$ cat src/rtl/wave_gen_pkg.sv
// Shared types and constants for the period-exact test waveform generator.
package wave_gen_pkg;
    localparam int DATA_WIDTH = 12;
    localparam int AMP_WIDTH  = DATA_WIDTH - 1;
    localparam int DIVD_WIDTH = DATA_WIDTH + 1;

    localparam logic WAVE_SQUARE = 1'b0;
    localparam logic WAVE_TRI    = 1'b1;
    localparam logic [DATA_WIDTH-1:0] MIN_PERIOD = 4;

    typedef enum logic [1:0] {IDLE, DIV, RUN} state_e;

    // quo/rem are the per-sample triangle slope (4A)/P split into integer and fractional parts
    typedef struct packed {
        logic [DATA_WIDTH-1:0] period;
        logic [AMP_WIDTH-1:0]  amp;
        logic                  wave;
        logic [DIVD_WIDTH-1:0] quo;
        logic [DATA_WIDTH-1:0] rem;
    } cfg_t;

    function automatic logic [DATA_WIDTH-1:0] clamp_period(input logic [DATA_WIDTH-1:0] p);
        return (p < MIN_PERIOD) ? MIN_PERIOD : p;
    endfunction
endpackage

$ cat src/rtl/period_wave_gen_if.sv
// Configuration handshake, run control and sample output of the waveform generator.
interface period_wave_gen_if;
    import wave_gen_pkg::*;

    logic                  enable;
    logic                  cfg_valid;
    logic                  cfg_ready;
    logic [DATA_WIDTH-1:0] cfg_period;
    logic [AMP_WIDTH-1:0]  cfg_amp;
    logic                  cfg_wave;
    logic [DATA_WIDTH-1:0] data_out;
    logic                  sync;
    logic                  running;

    modport master (
        output enable, cfg_valid, cfg_period, cfg_amp, cfg_wave,
        input  cfg_ready, data_out, sync, running
    );

    modport slave (
        input  enable, cfg_valid, cfg_period, cfg_amp, cfg_wave,
        output cfg_ready, data_out, sync, running
    );
endinterface

$ cat src/rtl/seq_divider.sv
// Restoring unsigned divider, one quotient bit per cycle; done pulses DVD_W+1 cycles after start.
// start is ignored while busy; rst aborts a divide in progress.
module seq_divider #(
    parameter int DVD_W = 13,
    parameter int DVS_W = 12
) (
    input  logic             clk,
    input  logic             rst,
    input  logic             start_i,
    input  logic [DVD_W-1:0] dividend_i,
    input  logic [DVS_W-1:0] divisor_i,
    output logic             busy_o,
    output logic             done_o,
    output logic [DVD_W-1:0] quo_o,
    output logic [DVS_W-1:0] rem_o
);
    localparam int CNT_W = $clog2(DVD_W + 1);

    logic [DVS_W-1:0] rem_q, dvs_q;
    logic [DVD_W-1:0] quo_q;
    logic [CNT_W-1:0] cnt_q;
    logic             busy_q, done_q;
    logic [DVS_W:0]   trial, diff;
    logic             fits;

    // remainder stays below the divisor, so a clear borrow bit means the trial subtraction fits
    always_comb begin
        trial = {rem_q, quo_q[DVD_W-1]};
        diff  = trial - {1'b0, dvs_q};
        fits  = !diff[DVS_W];
    end

    always_ff @(posedge clk) begin
        if (rst) begin
            rem_q  <= '0;
            dvs_q  <= '0;
            quo_q  <= '0;
            cnt_q  <= '0;
            busy_q <= 1'b0;
            done_q <= 1'b0;
        end else begin
            done_q <= 1'b0;
            if (start_i && !busy_q) begin
                busy_q <= 1'b1;
                cnt_q  <= CNT_W'(DVD_W);
                quo_q  <= dividend_i;
                rem_q  <= '0;
                dvs_q  <= divisor_i;
            end else if (busy_q) begin
                rem_q <= fits ? diff[DVS_W-1:0] : trial[DVS_W-1:0];
                quo_q <= {quo_q[DVD_W-2:0], fits};
                cnt_q <= cnt_q - CNT_W'(1);
                if (cnt_q == CNT_W'(1)) begin
                    busy_q <= 1'b0;
                    done_q <= 1'b1;
                end
            end
        end
    end

    assign busy_o = busy_q;
    assign done_o = done_q;
    assign quo_o  = quo_q;
    assign rem_o  = rem_q;
endmodule

$ cat src/rtl/period_wave_gen.sv
// Square/triangle test waveform with an exact period in samples; one registered sample per clock.
// cfg_ready stays low from an accepted word until it becomes the active config.
module period_wave_gen
    import wave_gen_pkg::*;
(
    input  logic             adc_clk,
    input  logic             rst,
    period_wave_gen_if.slave bus
);
    localparam logic [DATA_WIDTH-1:0] PH_ONE = 1;

    state_e                       state_q;
    cfg_t                         act_q, pend_q, div_cfg, scfg;
    logic                         act_vld_q, pend_vld_q, pend_done_q;
    logic [DATA_WIDTH-1:0]        ph_q, sph, half, amp_pos;
    logic [DATA_WIDTH:0]          err_q, err_sum, smp_err;
    logic [DATA_WIDTH-1:0]        data_q, smp_data;
    logic                         sync_q, transfer, wrap, carry;
    logic signed [DATA_WIDTH+1:0] acc, amp_lim, step;
    logic                         div_busy, div_done;
    logic [DIVD_WIDTH-1:0]        div_quo;
    logic [DATA_WIDTH-1:0]        div_rem;

    assign transfer      = bus.cfg_valid && bus.cfg_ready;
    assign bus.cfg_ready = !pend_vld_q && !div_busy;
    assign bus.data_out  = data_q;
    assign bus.sync      = sync_q;
    assign bus.running   = (state_q == RUN);

    seq_divider #(.DVD_W(DIVD_WIDTH), .DVS_W(DATA_WIDTH)) u_div (
        .clk        (adc_clk),
        .rst        (rst),
        .start_i    (transfer),
        .dividend_i ({bus.cfg_amp, 2'b00}),
        .divisor_i  (clamp_period(bus.cfg_period)),
        .busy_o     (div_busy),
        .done_o     (div_done),
        .quo_o      (div_quo),
        .rem_o      (div_rem)
    );

    // Select the config and phase of the next sample; a finished pending word takes over only at a wrap.
    always_comb begin
        div_cfg     = pend_q;
        div_cfg.quo = div_quo;
        div_cfg.rem = div_rem;
        wrap        = (ph_q == act_q.period - PH_ONE);
        scfg        = act_q;
        sph         = '0;
        if (state_q == DIV)                     scfg = div_cfg;
        else if (state_q == RUN && !wrap)       sph  = ph_q + PH_ONE;
        else if (state_q == RUN && pend_done_q) scfg = pend_q;
    end

    always_comb begin
        half     = scfg.period >> 1;
        amp_pos  = {1'b0, scfg.amp};
        amp_lim  = $signed({3'b000, scfg.amp});
        err_sum  = err_q + {1'b0, scfg.rem};
        carry    = (err_sum >= {1'b0, scfg.period});
        step     = $signed({1'b0, scfg.quo}) + $signed({{(DATA_WIDTH+1){1'b0}}, carry});
        acc      = $signed({{2{data_q[DATA_WIDTH-1]}}, data_q});
        acc      = (sph <= half) ? acc + step : acc - step;
        if (acc > amp_lim)       acc = amp_lim;
        else if (acc < -amp_lim) acc = -amp_lim;
        smp_err  = carry ? err_sum - {1'b0, scfg.period} : err_sum;
        smp_data = acc[DATA_WIDTH-1:0];
        if (sph == '0) begin
            smp_err  = '0;
            smp_data = (scfg.wave == WAVE_TRI) ? -amp_pos : amp_pos;
        end else if (scfg.wave == WAVE_SQUARE) begin
            smp_data = (sph < half) ? amp_pos : -amp_pos;
        end
    end

    always_ff @(posedge adc_clk) begin
        if (rst) begin
            state_q     <= IDLE;
            act_q       <= '0;
            pend_q      <= '0;
            act_vld_q   <= 1'b0;
            pend_vld_q  <= 1'b0;
            pend_done_q <= 1'b0;
            ph_q        <= '0;
            err_q       <= '0;
            data_q      <= '0;
            sync_q      <= 1'b0;
        end else begin
            sync_q <= 1'b0;
            if (transfer) begin
                pend_q.period <= clamp_period(bus.cfg_period);
                pend_q.amp    <= bus.cfg_amp;
                pend_q.wave   <= bus.cfg_wave;
                pend_vld_q    <= 1'b1;
            end
            if (div_done) begin
                pend_q.quo  <= div_quo;
                pend_q.rem  <= div_rem;
                pend_done_q <= 1'b1;
            end
            case (state_q)
                IDLE: begin
                    data_q <= '0;
                    if (transfer) begin
                        state_q <= DIV;
                    end else if (pend_done_q) begin
                        // a divide that finished after enable dropped: nothing is playing, adopt it now
                        act_q       <= pend_q;
                        act_vld_q   <= 1'b1;
                        pend_vld_q  <= 1'b0;
                        pend_done_q <= 1'b0;
                    end else if (bus.enable && act_vld_q) begin
                        state_q <= RUN;
                        ph_q    <= sph;
                        err_q   <= smp_err;
                        data_q  <= smp_data;
                        sync_q  <= 1'b1;
                    end
                end
                DIV: begin
                    if (!bus.enable) begin
                        state_q <= IDLE;
                    end else if (div_done) begin
                        state_q     <= RUN;
                        act_q       <= div_cfg;
                        act_vld_q   <= 1'b1;
                        pend_vld_q  <= 1'b0;
                        pend_done_q <= 1'b0;
                        ph_q        <= sph;
                        err_q       <= smp_err;
                        data_q      <= smp_data;
                        sync_q      <= 1'b1;
                    end
                end
                RUN: begin
                    if (!bus.enable) begin
                        state_q <= IDLE;
                        data_q  <= '0;
                    end else begin
                        ph_q   <= sph;
                        err_q  <= smp_err;
                        data_q <= smp_data;
                        sync_q <= (sph == '0);
                        if (wrap && pend_done_q) begin
                            act_q       <= pend_q;
                            pend_vld_q  <= 1'b0;
                            pend_done_q <= 1'b0;
                        end
                    end
                end
                default: state_q <= IDLE;
            endcase
        end
    end
endmodule

$ cat src/flat_wrapper.sv
// flat-port wrapper written by rule: the top's interface ports become plain ports
module period_wave_gen_flat import wave_gen_pkg::*;
  (adc_clk, rst, bus_enable, bus_cfg_valid, bus_cfg_period, bus_cfg_amp, bus_cfg_wave, bus_cfg_ready, bus_data_out, bus_sync, bus_running);
  period_wave_gen_if bus_i ();
  input  logic adc_clk;
  input  logic rst;
  input wire logic [$bits(bus_i.enable)-1:0] bus_enable;
  input wire logic [$bits(bus_i.cfg_valid)-1:0] bus_cfg_valid;
  input wire logic [$bits(bus_i.cfg_period)-1:0] bus_cfg_period;
  input wire logic [$bits(bus_i.cfg_amp)-1:0] bus_cfg_amp;
  input wire logic [$bits(bus_i.cfg_wave)-1:0] bus_cfg_wave;
  output wire logic [$bits(bus_i.cfg_ready)-1:0] bus_cfg_ready;
  output wire logic [$bits(bus_i.data_out)-1:0] bus_data_out;
  output wire logic [$bits(bus_i.sync)-1:0] bus_sync;
  output wire logic [$bits(bus_i.running)-1:0] bus_running;
  assign bus_i.enable = bus_enable;
  assign bus_i.cfg_valid = bus_cfg_valid;
  assign bus_i.cfg_period = bus_cfg_period;
  assign bus_i.cfg_amp = bus_cfg_amp;
  assign bus_i.cfg_wave = bus_cfg_wave;
  assign bus_cfg_ready = bus_i.cfg_ready;
  assign bus_data_out = bus_i.data_out;
  assign bus_sync = bus_i.sync;
  assign bus_running = bus_i.running;
  period_wave_gen u_core (.adc_clk(adc_clk), .rst(rst), .bus(bus_i));
endmodule
$ cat config.mk
export PLATFORM = asap7
export DESIGN_NAME = period_wave_gen_flat
export DESIGN_NICKNAME = d
export VERILOG_FILES = /design/src/rtl/wave_gen_pkg.sv /design/src/rtl/period_wave_gen_if.sv /design/src/rtl/seq_divider.sv /design/src/rtl/period_wave_gen.sv /design/src/flat_wrapper.sv
export SDC_FILE = /design/constraint.sdc
export NUM_CORES = 1
export LEC_CHECK = 0
export BUFFER_PORTS_ARGS = -buffer_cell BUFx4_ASAP7_75t_R
export CAP_MARGIN = 25
export CELL_PAD_IN_SITES_DETAIL_PLACEMENT = 2
export CELL_PAD_IN_SITES_GLOBAL_PLACEMENT = 2
export CORE_MARGIN = 0.75
export CORE_UTILIZATION = 30
export CORNER = WC
export DETAILED_ROUTE_END_ITERATION = 16
export HOLD_SLACK_MARGIN = 8.0
export PLACE_DENSITY = 0.72
export RECOVER_POWER = 100
export SYNTH_ARGS = -nofsm -noshare
export SYNTH_HDL_FRONTEND = slang
export SYNTH_SLANG_ARGS = --single-unit
$ cat constraint.sdc
# times in ps, capacitances in fF
create_clock -name adc_clk -period 2290 [get_ports adc_clk]
set_input_delay 114.5 -clock adc_clk [delete_from_list [all_inputs] [get_ports adc_clk]]
set_output_delay 114.5 -clock adc_clk [all_outputs]
set_load 0.5 [all_outputs]
==> run metrics, run 1 <==
yosys warns=1; final hold vios=0; worst hold path type=in -> reg; clock buffer depth=2; leakage dissipation=a little under 3 uW; CP peak stage delay=106 ps; routed vias/inst=8.159; Final nets=~1800; worst ir drop on vdd=between 0.7 and 0.8 mV; PD cells=1962 mW/mm2; Final Non-Filler Cells=2035; Worst Setup Path Type=reg -> reg; die extent in x=28.97 um; Synth Register Bits=172; Crit. End Element=flip-flop; failing checks=max-slew violations; CP startpoint kind=flip-flop; dpl hpwl=4702 um; Final Util=31.27%; fin crit share=97.26%; CTS H-tree lvls=4; post-synthesis cell type count=48; maximum clock rate=~0.45 GHz; Arrival @ worst endpoint=2314 ps; Inserted Clock Buffers=17; drt first pass iters=4; Synth Flop Type=DFFHQNx1; Net Count, Synth=1928; cell family with the largest share of critical-path delay=compound AO/OA/AOI/OAI gates; num ports=43; Clock transition at path regs=24 ps; DR DRC count=0; global route overflow=0; Initial Util=between 30% and 40%; Placed Cells=2000; clk_skew=21.51 ps; Buf+Inv Stages, Crit Path=1; Syn Inst Count=1888; final WL=6119 um; Rows=101; Post-Route Setup TNS=0 ps; GP Congestion=0.5838; CP Max Fanout=11; DR vias=around 17000; GR M2 Demand/Resource=a little over a fifth; Core Area=748.1 um2; Final setup viols=0; Cell Area, Synth=226.3 um2; ANT cells=0; gr busiest metal=M2; vias in the first global route=15850; Power, Total=458.9 uW; slowest library cell on the worst path=DFFHQNx1; Worst-Margin Slew=365.7 ps; final worst slack=62.64 ps; total track usage=8.818%; clock latency on the worst-skew pair=about 130 ps; Min-Delay Path Depth=2; post-route ant nets=0; Worst EP required=between 2000 and 2500 ps; DRT iter0 DRCs=414; die area=839.0 um2; first-pass GRT wire length=around 9200 um; CTS tree=done; largest net degree at the start of global routing=51; pre-CTS worst setup slack=-39.33 ps; share of cells above drive strength 1=40.85%; Register-to-Register Path Depth=39; worst-case headroom to the max-slew limit=-14.27%; Tmin final=2227 ps; Fillers=4064; part of the Yosys area used for sequential elements=22.16%; hold_buf cts=0; final slew viol count=29; M4 usage=1.424%; height of the die=28.97 um; Async S/R FF share, synth=0%; Routed WL per cell=3.007 um; RSZ-0062 raised after global routing=false; Levels on crit path=39; Mapped Avg Cell Area=approximately 0.12 um2; CTS root buf=BUFx8; max_cap viols=0; outcome=complete, but fails checks; IO Port Bufs=42; GR Util M3=a little under a fifth; Area Growth Syn to Fin=3.343%; clock net sink count=172
final timing paths:
kind              slack [ps]                           from                                   to
hold reg to reg           86   u_core.act_q[4]$_SDFFE_PP0P_         u_core.act_q[4]$_SDFFE_PP0P_
setup / recovery          63  u_core.act_q[41]$_SDFFE_PP0P_  u_core.bus.data_out[5]$_SDFFE_PP0P_
hold / removal            34              bus_cfg_period[1]   u_core.u_div.dvs_q[1]$_SDFFE_PP0P_
setup reg to reg          63  u_core.act_q[41]$_SDFFE_PP0P_  u_core.bus.data_out[5]$_SDFFE_PP0P_
power breakdown:
part / switching, uW / internal (uW)
clock: 37.6 / 50.3
sequential: 9.26 / 83.3
combinational: 137 / 138
registers in the layout, summed over array words and instances (netlist names), 2 cells and up:
| signal | flops |
|---|---|
| u_core.state_q | 2 |
| u_core.act_q | 49 |
| u_core.u_div.rem_o | 12 |
| u_core.div_cfg | 13 |
| u_core.bus.data_out | 12 |
| u_core.u_div.cnt_q | 4 |
| u_core.ph_q | 12 |
| u_core.u_div.quo_o | 13 |
| u_core.err_q | 13 |
| u_core.u_div.dvs_q | 11 |
| u_core.pend_q | 25 |
what timing repair did:
item	CTS	global route
gates cloned	0	0
setup buffers	1	2
resized for setup	0	3
pin swaps	2	2
endpoints found under the setup margin	10	11
worst register-to-register path: cells and delay by family, from the launching register on:
family | cells | stage delay [ps]
XOR/XNOR | 3 | 176
adder cells (fa/ha/maj) | 8 | 419
flip-flops | 1 | 106
AND/OR/NAND/NOR | 11 | 651
AO/OA/AOI/OAI | 16 | 804
buffers and inverters | 1 | 32
metal layers:
layer,up-vias,wire (um)
M7,-,0
M6,0,0
M5,0,63
M4,69,287
M3,563,3100
M2,9725,2667
M1,6247,-
cell type report:
cell class / count / area [um2] / area share [%]
Multi-Input combinational cell: 1346 / 152.3 / 65.10
Sequential cell: 172 / 50.17 / 21.45
Timing Repair Buffer: 88 / 7.684 / 3.285
Tap cell: 253 / 7.377 / 3.154
Inverter: 144 / 6.328 / 2.705
Clock buffer: 19 / 6.182 / 2.643
Clock inverter: 13 / 3.878 / 1.658
per-stage QoR:
stage / hold slack, ps / instance area, um2
detailed placement: 85.30 / 223.7
global route: 25.86 / 233.9
finish: 34.00 / 233.9
global placement: 84.14 / 223.7
floorplan: 81.26 / 226.3
CTS: 25.43 / 233.8
Yosys cell counts (2+ instances only):
cell / number / area share [%]
AND2x2: 120 / 4.6
NOR2x1: 68 / 2.6
FAx1: 12 / 1.1
AOI21x1: 46 / 2.4
NAND2x1: 156 / 6.0
OAI22x1: 7 / 0.45
BUFx12f: 2 / 0.23
OAI21x1: 29 / 1.5
AO21x1: 127 / 4.9
XNOR2x2: 90 / 6.4
OR3x1: 56 / 2.2
BUFx3: 6 / 0.23
OR5x1: 10 / 0.52
OR2x2: 38 / 1.5
AOI211x1: 19 / 1.5
NAND2x2: 3 / 0.19
AOI221x1: 5 / 0.45
AO221x1: 15 / 0.97
MAJx2: 51 / 3.0
NOR3x1: 5 / 0.35
XOR2x2: 29 / 2.1
XNOR2x1: 9 / 0.70
AND3x1: 71 / 2.7
OA211x2: 124 / 6.4
AO21x2: 3 / 0.14
AO31x2: 13 / 1.3
AO32x1: 19 / 0.98
OR4x1: 25 / 1.1
OA33x2: 4 / 0.26
AO22x1: 11 / 0.64
BUFx2: 208 / 6.7
OA21x2: 91 / 4.1
DFFHQNx1: 172 / 22
OA22x2: 6 / 0.39
NAND3x1: 13 / 0.92
AND5x1: 13 / 0.67
AOI22x1: 6 / 0.39
BUFx6f: 9 / 0.58
INVx1: 144 / 2.8
AO211x2: 6 / 0.62
OA31x2: 18 / 1.7
AND4x1: 21 / 0.95
AND3x4: 3 / 0.27
placed cells by master, fill, tap and decap left out, drive strengths merged:
cell and instances:
OR4 25, AOI22 6, NOR3 5, OA31 18
XNOR2 99, AO31 13, AOI211 19, OR3 56
MAJ 51, AOI21 46, OA33 4, OAI22 7
CKINVDC 10, AO22 11, BUF 107, OA21 91
OR2 38, NOR2 69, AND3 74, XOR2 29
AO211 6, AO21 130, AND5 14, AO32 19
AOI221 5, OA222 1, OR5 10, NAND3 13
OA211 124, AO221 15, AND2 121, FA 12
INV 147, DFFHQN 172, OA22 6, NAND2 159
OAI21 29, AND4 21
kinds of logic after synthesis:
| group | share of synthesized area (%) |
|---|---|
| AND/OR/NAND/NOR | 24.93 |
| AO/OA/AOI/OAI | 29.16 |
| buffers and inverters | 10.58 |
| flip-flops | 22.16 |
| XOR/XNOR | 9.128 |
| adder cells (fa/ha/maj) | 4.039 |
(Power assumes the default switching activity.)
==> run 2, diff against run 1 <==
Settings changed: CTS_BUF_LIST set to BUFx16f_ASAP7_75t_R.
==> run 2 against run 1 <==
The run still ends with max-slew violations unresolved. Sequential cell count unchanged. Highest routed layer unchanged. Clock skew down 0.87 ps. Via count down 0.30%. Final cell count unchanged. Combinational power about the same. Cell area about the same. Non-clock buffer count unchanged. First-iteration DRC count down 4.6%. Register-to-register slack better by 6 ps. Clock-buffer cell count unchanged. Hold slack better by 32 ps. Largest power group unchanged. Critical path depth unchanged.
==> run metrics, run 2 (synthesis gave the netlist of run 1 again) <==
DR vias=16560; clock buffer depth=2; GP Congestion=0.5838; CTS H-tree lvls=4; dpl hpwl=4702 um; register-to-register setup slack=between 60 and 70 ps; CP peak stage delay=around 100 ps; CTS root buf=BUFx16f; Clock transition at path regs=22 ps; total track usage=8.826%; DR DRC count=0; Area Growth Syn to Fin=3.298%; Worst Setup Path Type=reg -> reg; post-route ant nets=0; PD cells=slightly below 2000 mW/mm2; IO Port Bufs=42; leading cell types in the layout, fill and taps excluded=170 x DFFHQNx1, 156 x NAND2x1, 144 x INVx1, 127 x AO21x1, 124 x OA211x2; maximum clock rate=approximately 0.45 GHz; Core Area=748.1 um2; clk_skew=20.64 ps; crit path to=u_core.bus.data_out[5]$_SDFFE_PP0P_; Arrival @ worst endpoint=~2300 ps; Inserted Clock Buffers=17; tightest hold margin=65.66 ps; Rows=101; Register-to-Register Path Depth=39; global route overflow=0; final hold vios=0; Power, Total=457.4 uW; R2R Path End=u_core.bus.data_out[5]$_SDFFE_PP0P_; first-pass GRT wire length=9166 um; Routed WL per cell=3.006 um; vias in the first global route=~16000; final slew viol count=31; routed vias/inst=8.135; clock latency on the worst-skew pair=97 ps; die area=839.0 um2; CP Max Fanout=11; CP startpoint kind=flip-flop; Buf+Inv Stages, Crit Path=1; clock net sink count=172; slowest library cell on the worst path=DFFHQNx1; ANT cells=0; final WL=6117 um; fin crit share=between 90% and 100%; worst hold path type=in -> reg; Critical Path Source=u_core.act_q[41]$_SDFFE_PP0P_; leakage dissipation=2.947 uW; RSZ-0062 raised after global routing=false; num ports=43; Regs by FF count=u_core.act_q x49, u_core.pend_q x25; max_cap viols=0; worst-case headroom to the max-slew limit=-4.319%; Tmin final=between 2000 and 2500 ps; drt first pass iters=4; max reg flops=49; height of the die=28.97 um; CTS tree=done; FF-to-FF Start=u_core.act_q[41]$_SDFFE_PP0P_; Top reg by flops=u_core.act_q; share of cells above drive strength 1=40.85%; Worst EP required=between 2000 and 2500 ps; die extent in x=28.97 um; outcome=complete, but fails checks; failing checks=max-slew violations; most common cell after layout, fill and taps aside=DFFHQNx1; Final setup viols=0; DRT iter0 DRCs=395; Initial Util=between 30 and 40%; Post-Route Setup TNS=0 ps; Crit. End Element=flip-flop; Worst-Margin Slew=roughly 330 ps; worst ir drop on vdd=0.7961 mV; cell family with the largest share of critical-path delay=compound AO/OA/AOI/OAI gates; largest net degree at the start of global routing=51; Final nets=1809; Levels on crit path=39
[run 2: layout make-up]
type	instances	area, um2
inverter	144	6.299
sequential	172	50.18
tap	253	7.377
fill	4067	514.3
timing repair buffer	88	7.684
multi-input combinational	1346	152.3
clock buffer	19	6.094
clock inverter	13	3.878
[run 2: how the worst min path moves through the flow]
stage	from	end	cells after the start
3_3_place_gp	u_core.act_q[11]$_SDFFE_PP0P_	u_core.act_q[11]$_SDFFE_PP0P_	1
2_1_floorplan	u_core.act_q[9]$_SDFFE_PP0P_	u_core.act_q[9]$_SDFFE_PP0P_	1
6_report	bus_cfg_period[1]	u_core.u_div.dvs_q[1]$_SDFFE_PP0P_	2
3_5_place_dp	u_core.act_q[4]$_SDFFE_PP0P_	u_core.act_q[4]$_SDFFE_PP0P_	1
4_1_cts	bus_cfg_period[1]	u_core.u_div.dvs_q[1]$_SDFFE_PP0P_	2
5_1_grt	bus_cfg_period[1]	u_core.u_div.dvs_q[1]$_SDFFE_PP0P_	2
[run 2: stage by stage]
step | util [%] | instances | setup WS [ps] | area, um2
after floorplan | - | 1888 | 39.12 | 226.3
after global placement | 29.90 | 2000 | -6.253 | 223.7
after detailed placement | 29.90 | 2000 | -39.33 | 223.7
after CTS | 31.26 | 2035 | 15.79 | 233.9
after global routing | 31.25 | 2035 | 4.093 | 233.8
final | 31.25 | 2035 | 68.92 | 233.8
[run 2: where the power goes]
group	switching, uW	internal (uW)	total, uW
Sequential	9.25	83.5	93.2
Clock	37.5	48.7	86.4
Combinational	137	138	278
Total	184	270	457
[run 2: repair_timing]
action | in CTS | in global routing
setup buffers | 3 | 0
setup endpoints to repair | 11 | 10
resized for setup | 0 | 3
pin swaps | 2 | 1
hold buffers | 0 | 0
hold endpoints to repair | 0 | 0
gates cloned | 0 | 0
[run 2: routing by layer]
| layer | GRT usage [%] | wire length [um] |
|---|---|---|
| M2 | 21.31 | 2679 |
| M3 | 18.56 | 3086 |
| M4 | 1.437 | 287 |
| M5 | 1.306 | 63 |
| M6 | 0 | 0 |
| M7 | 0 | 0 |
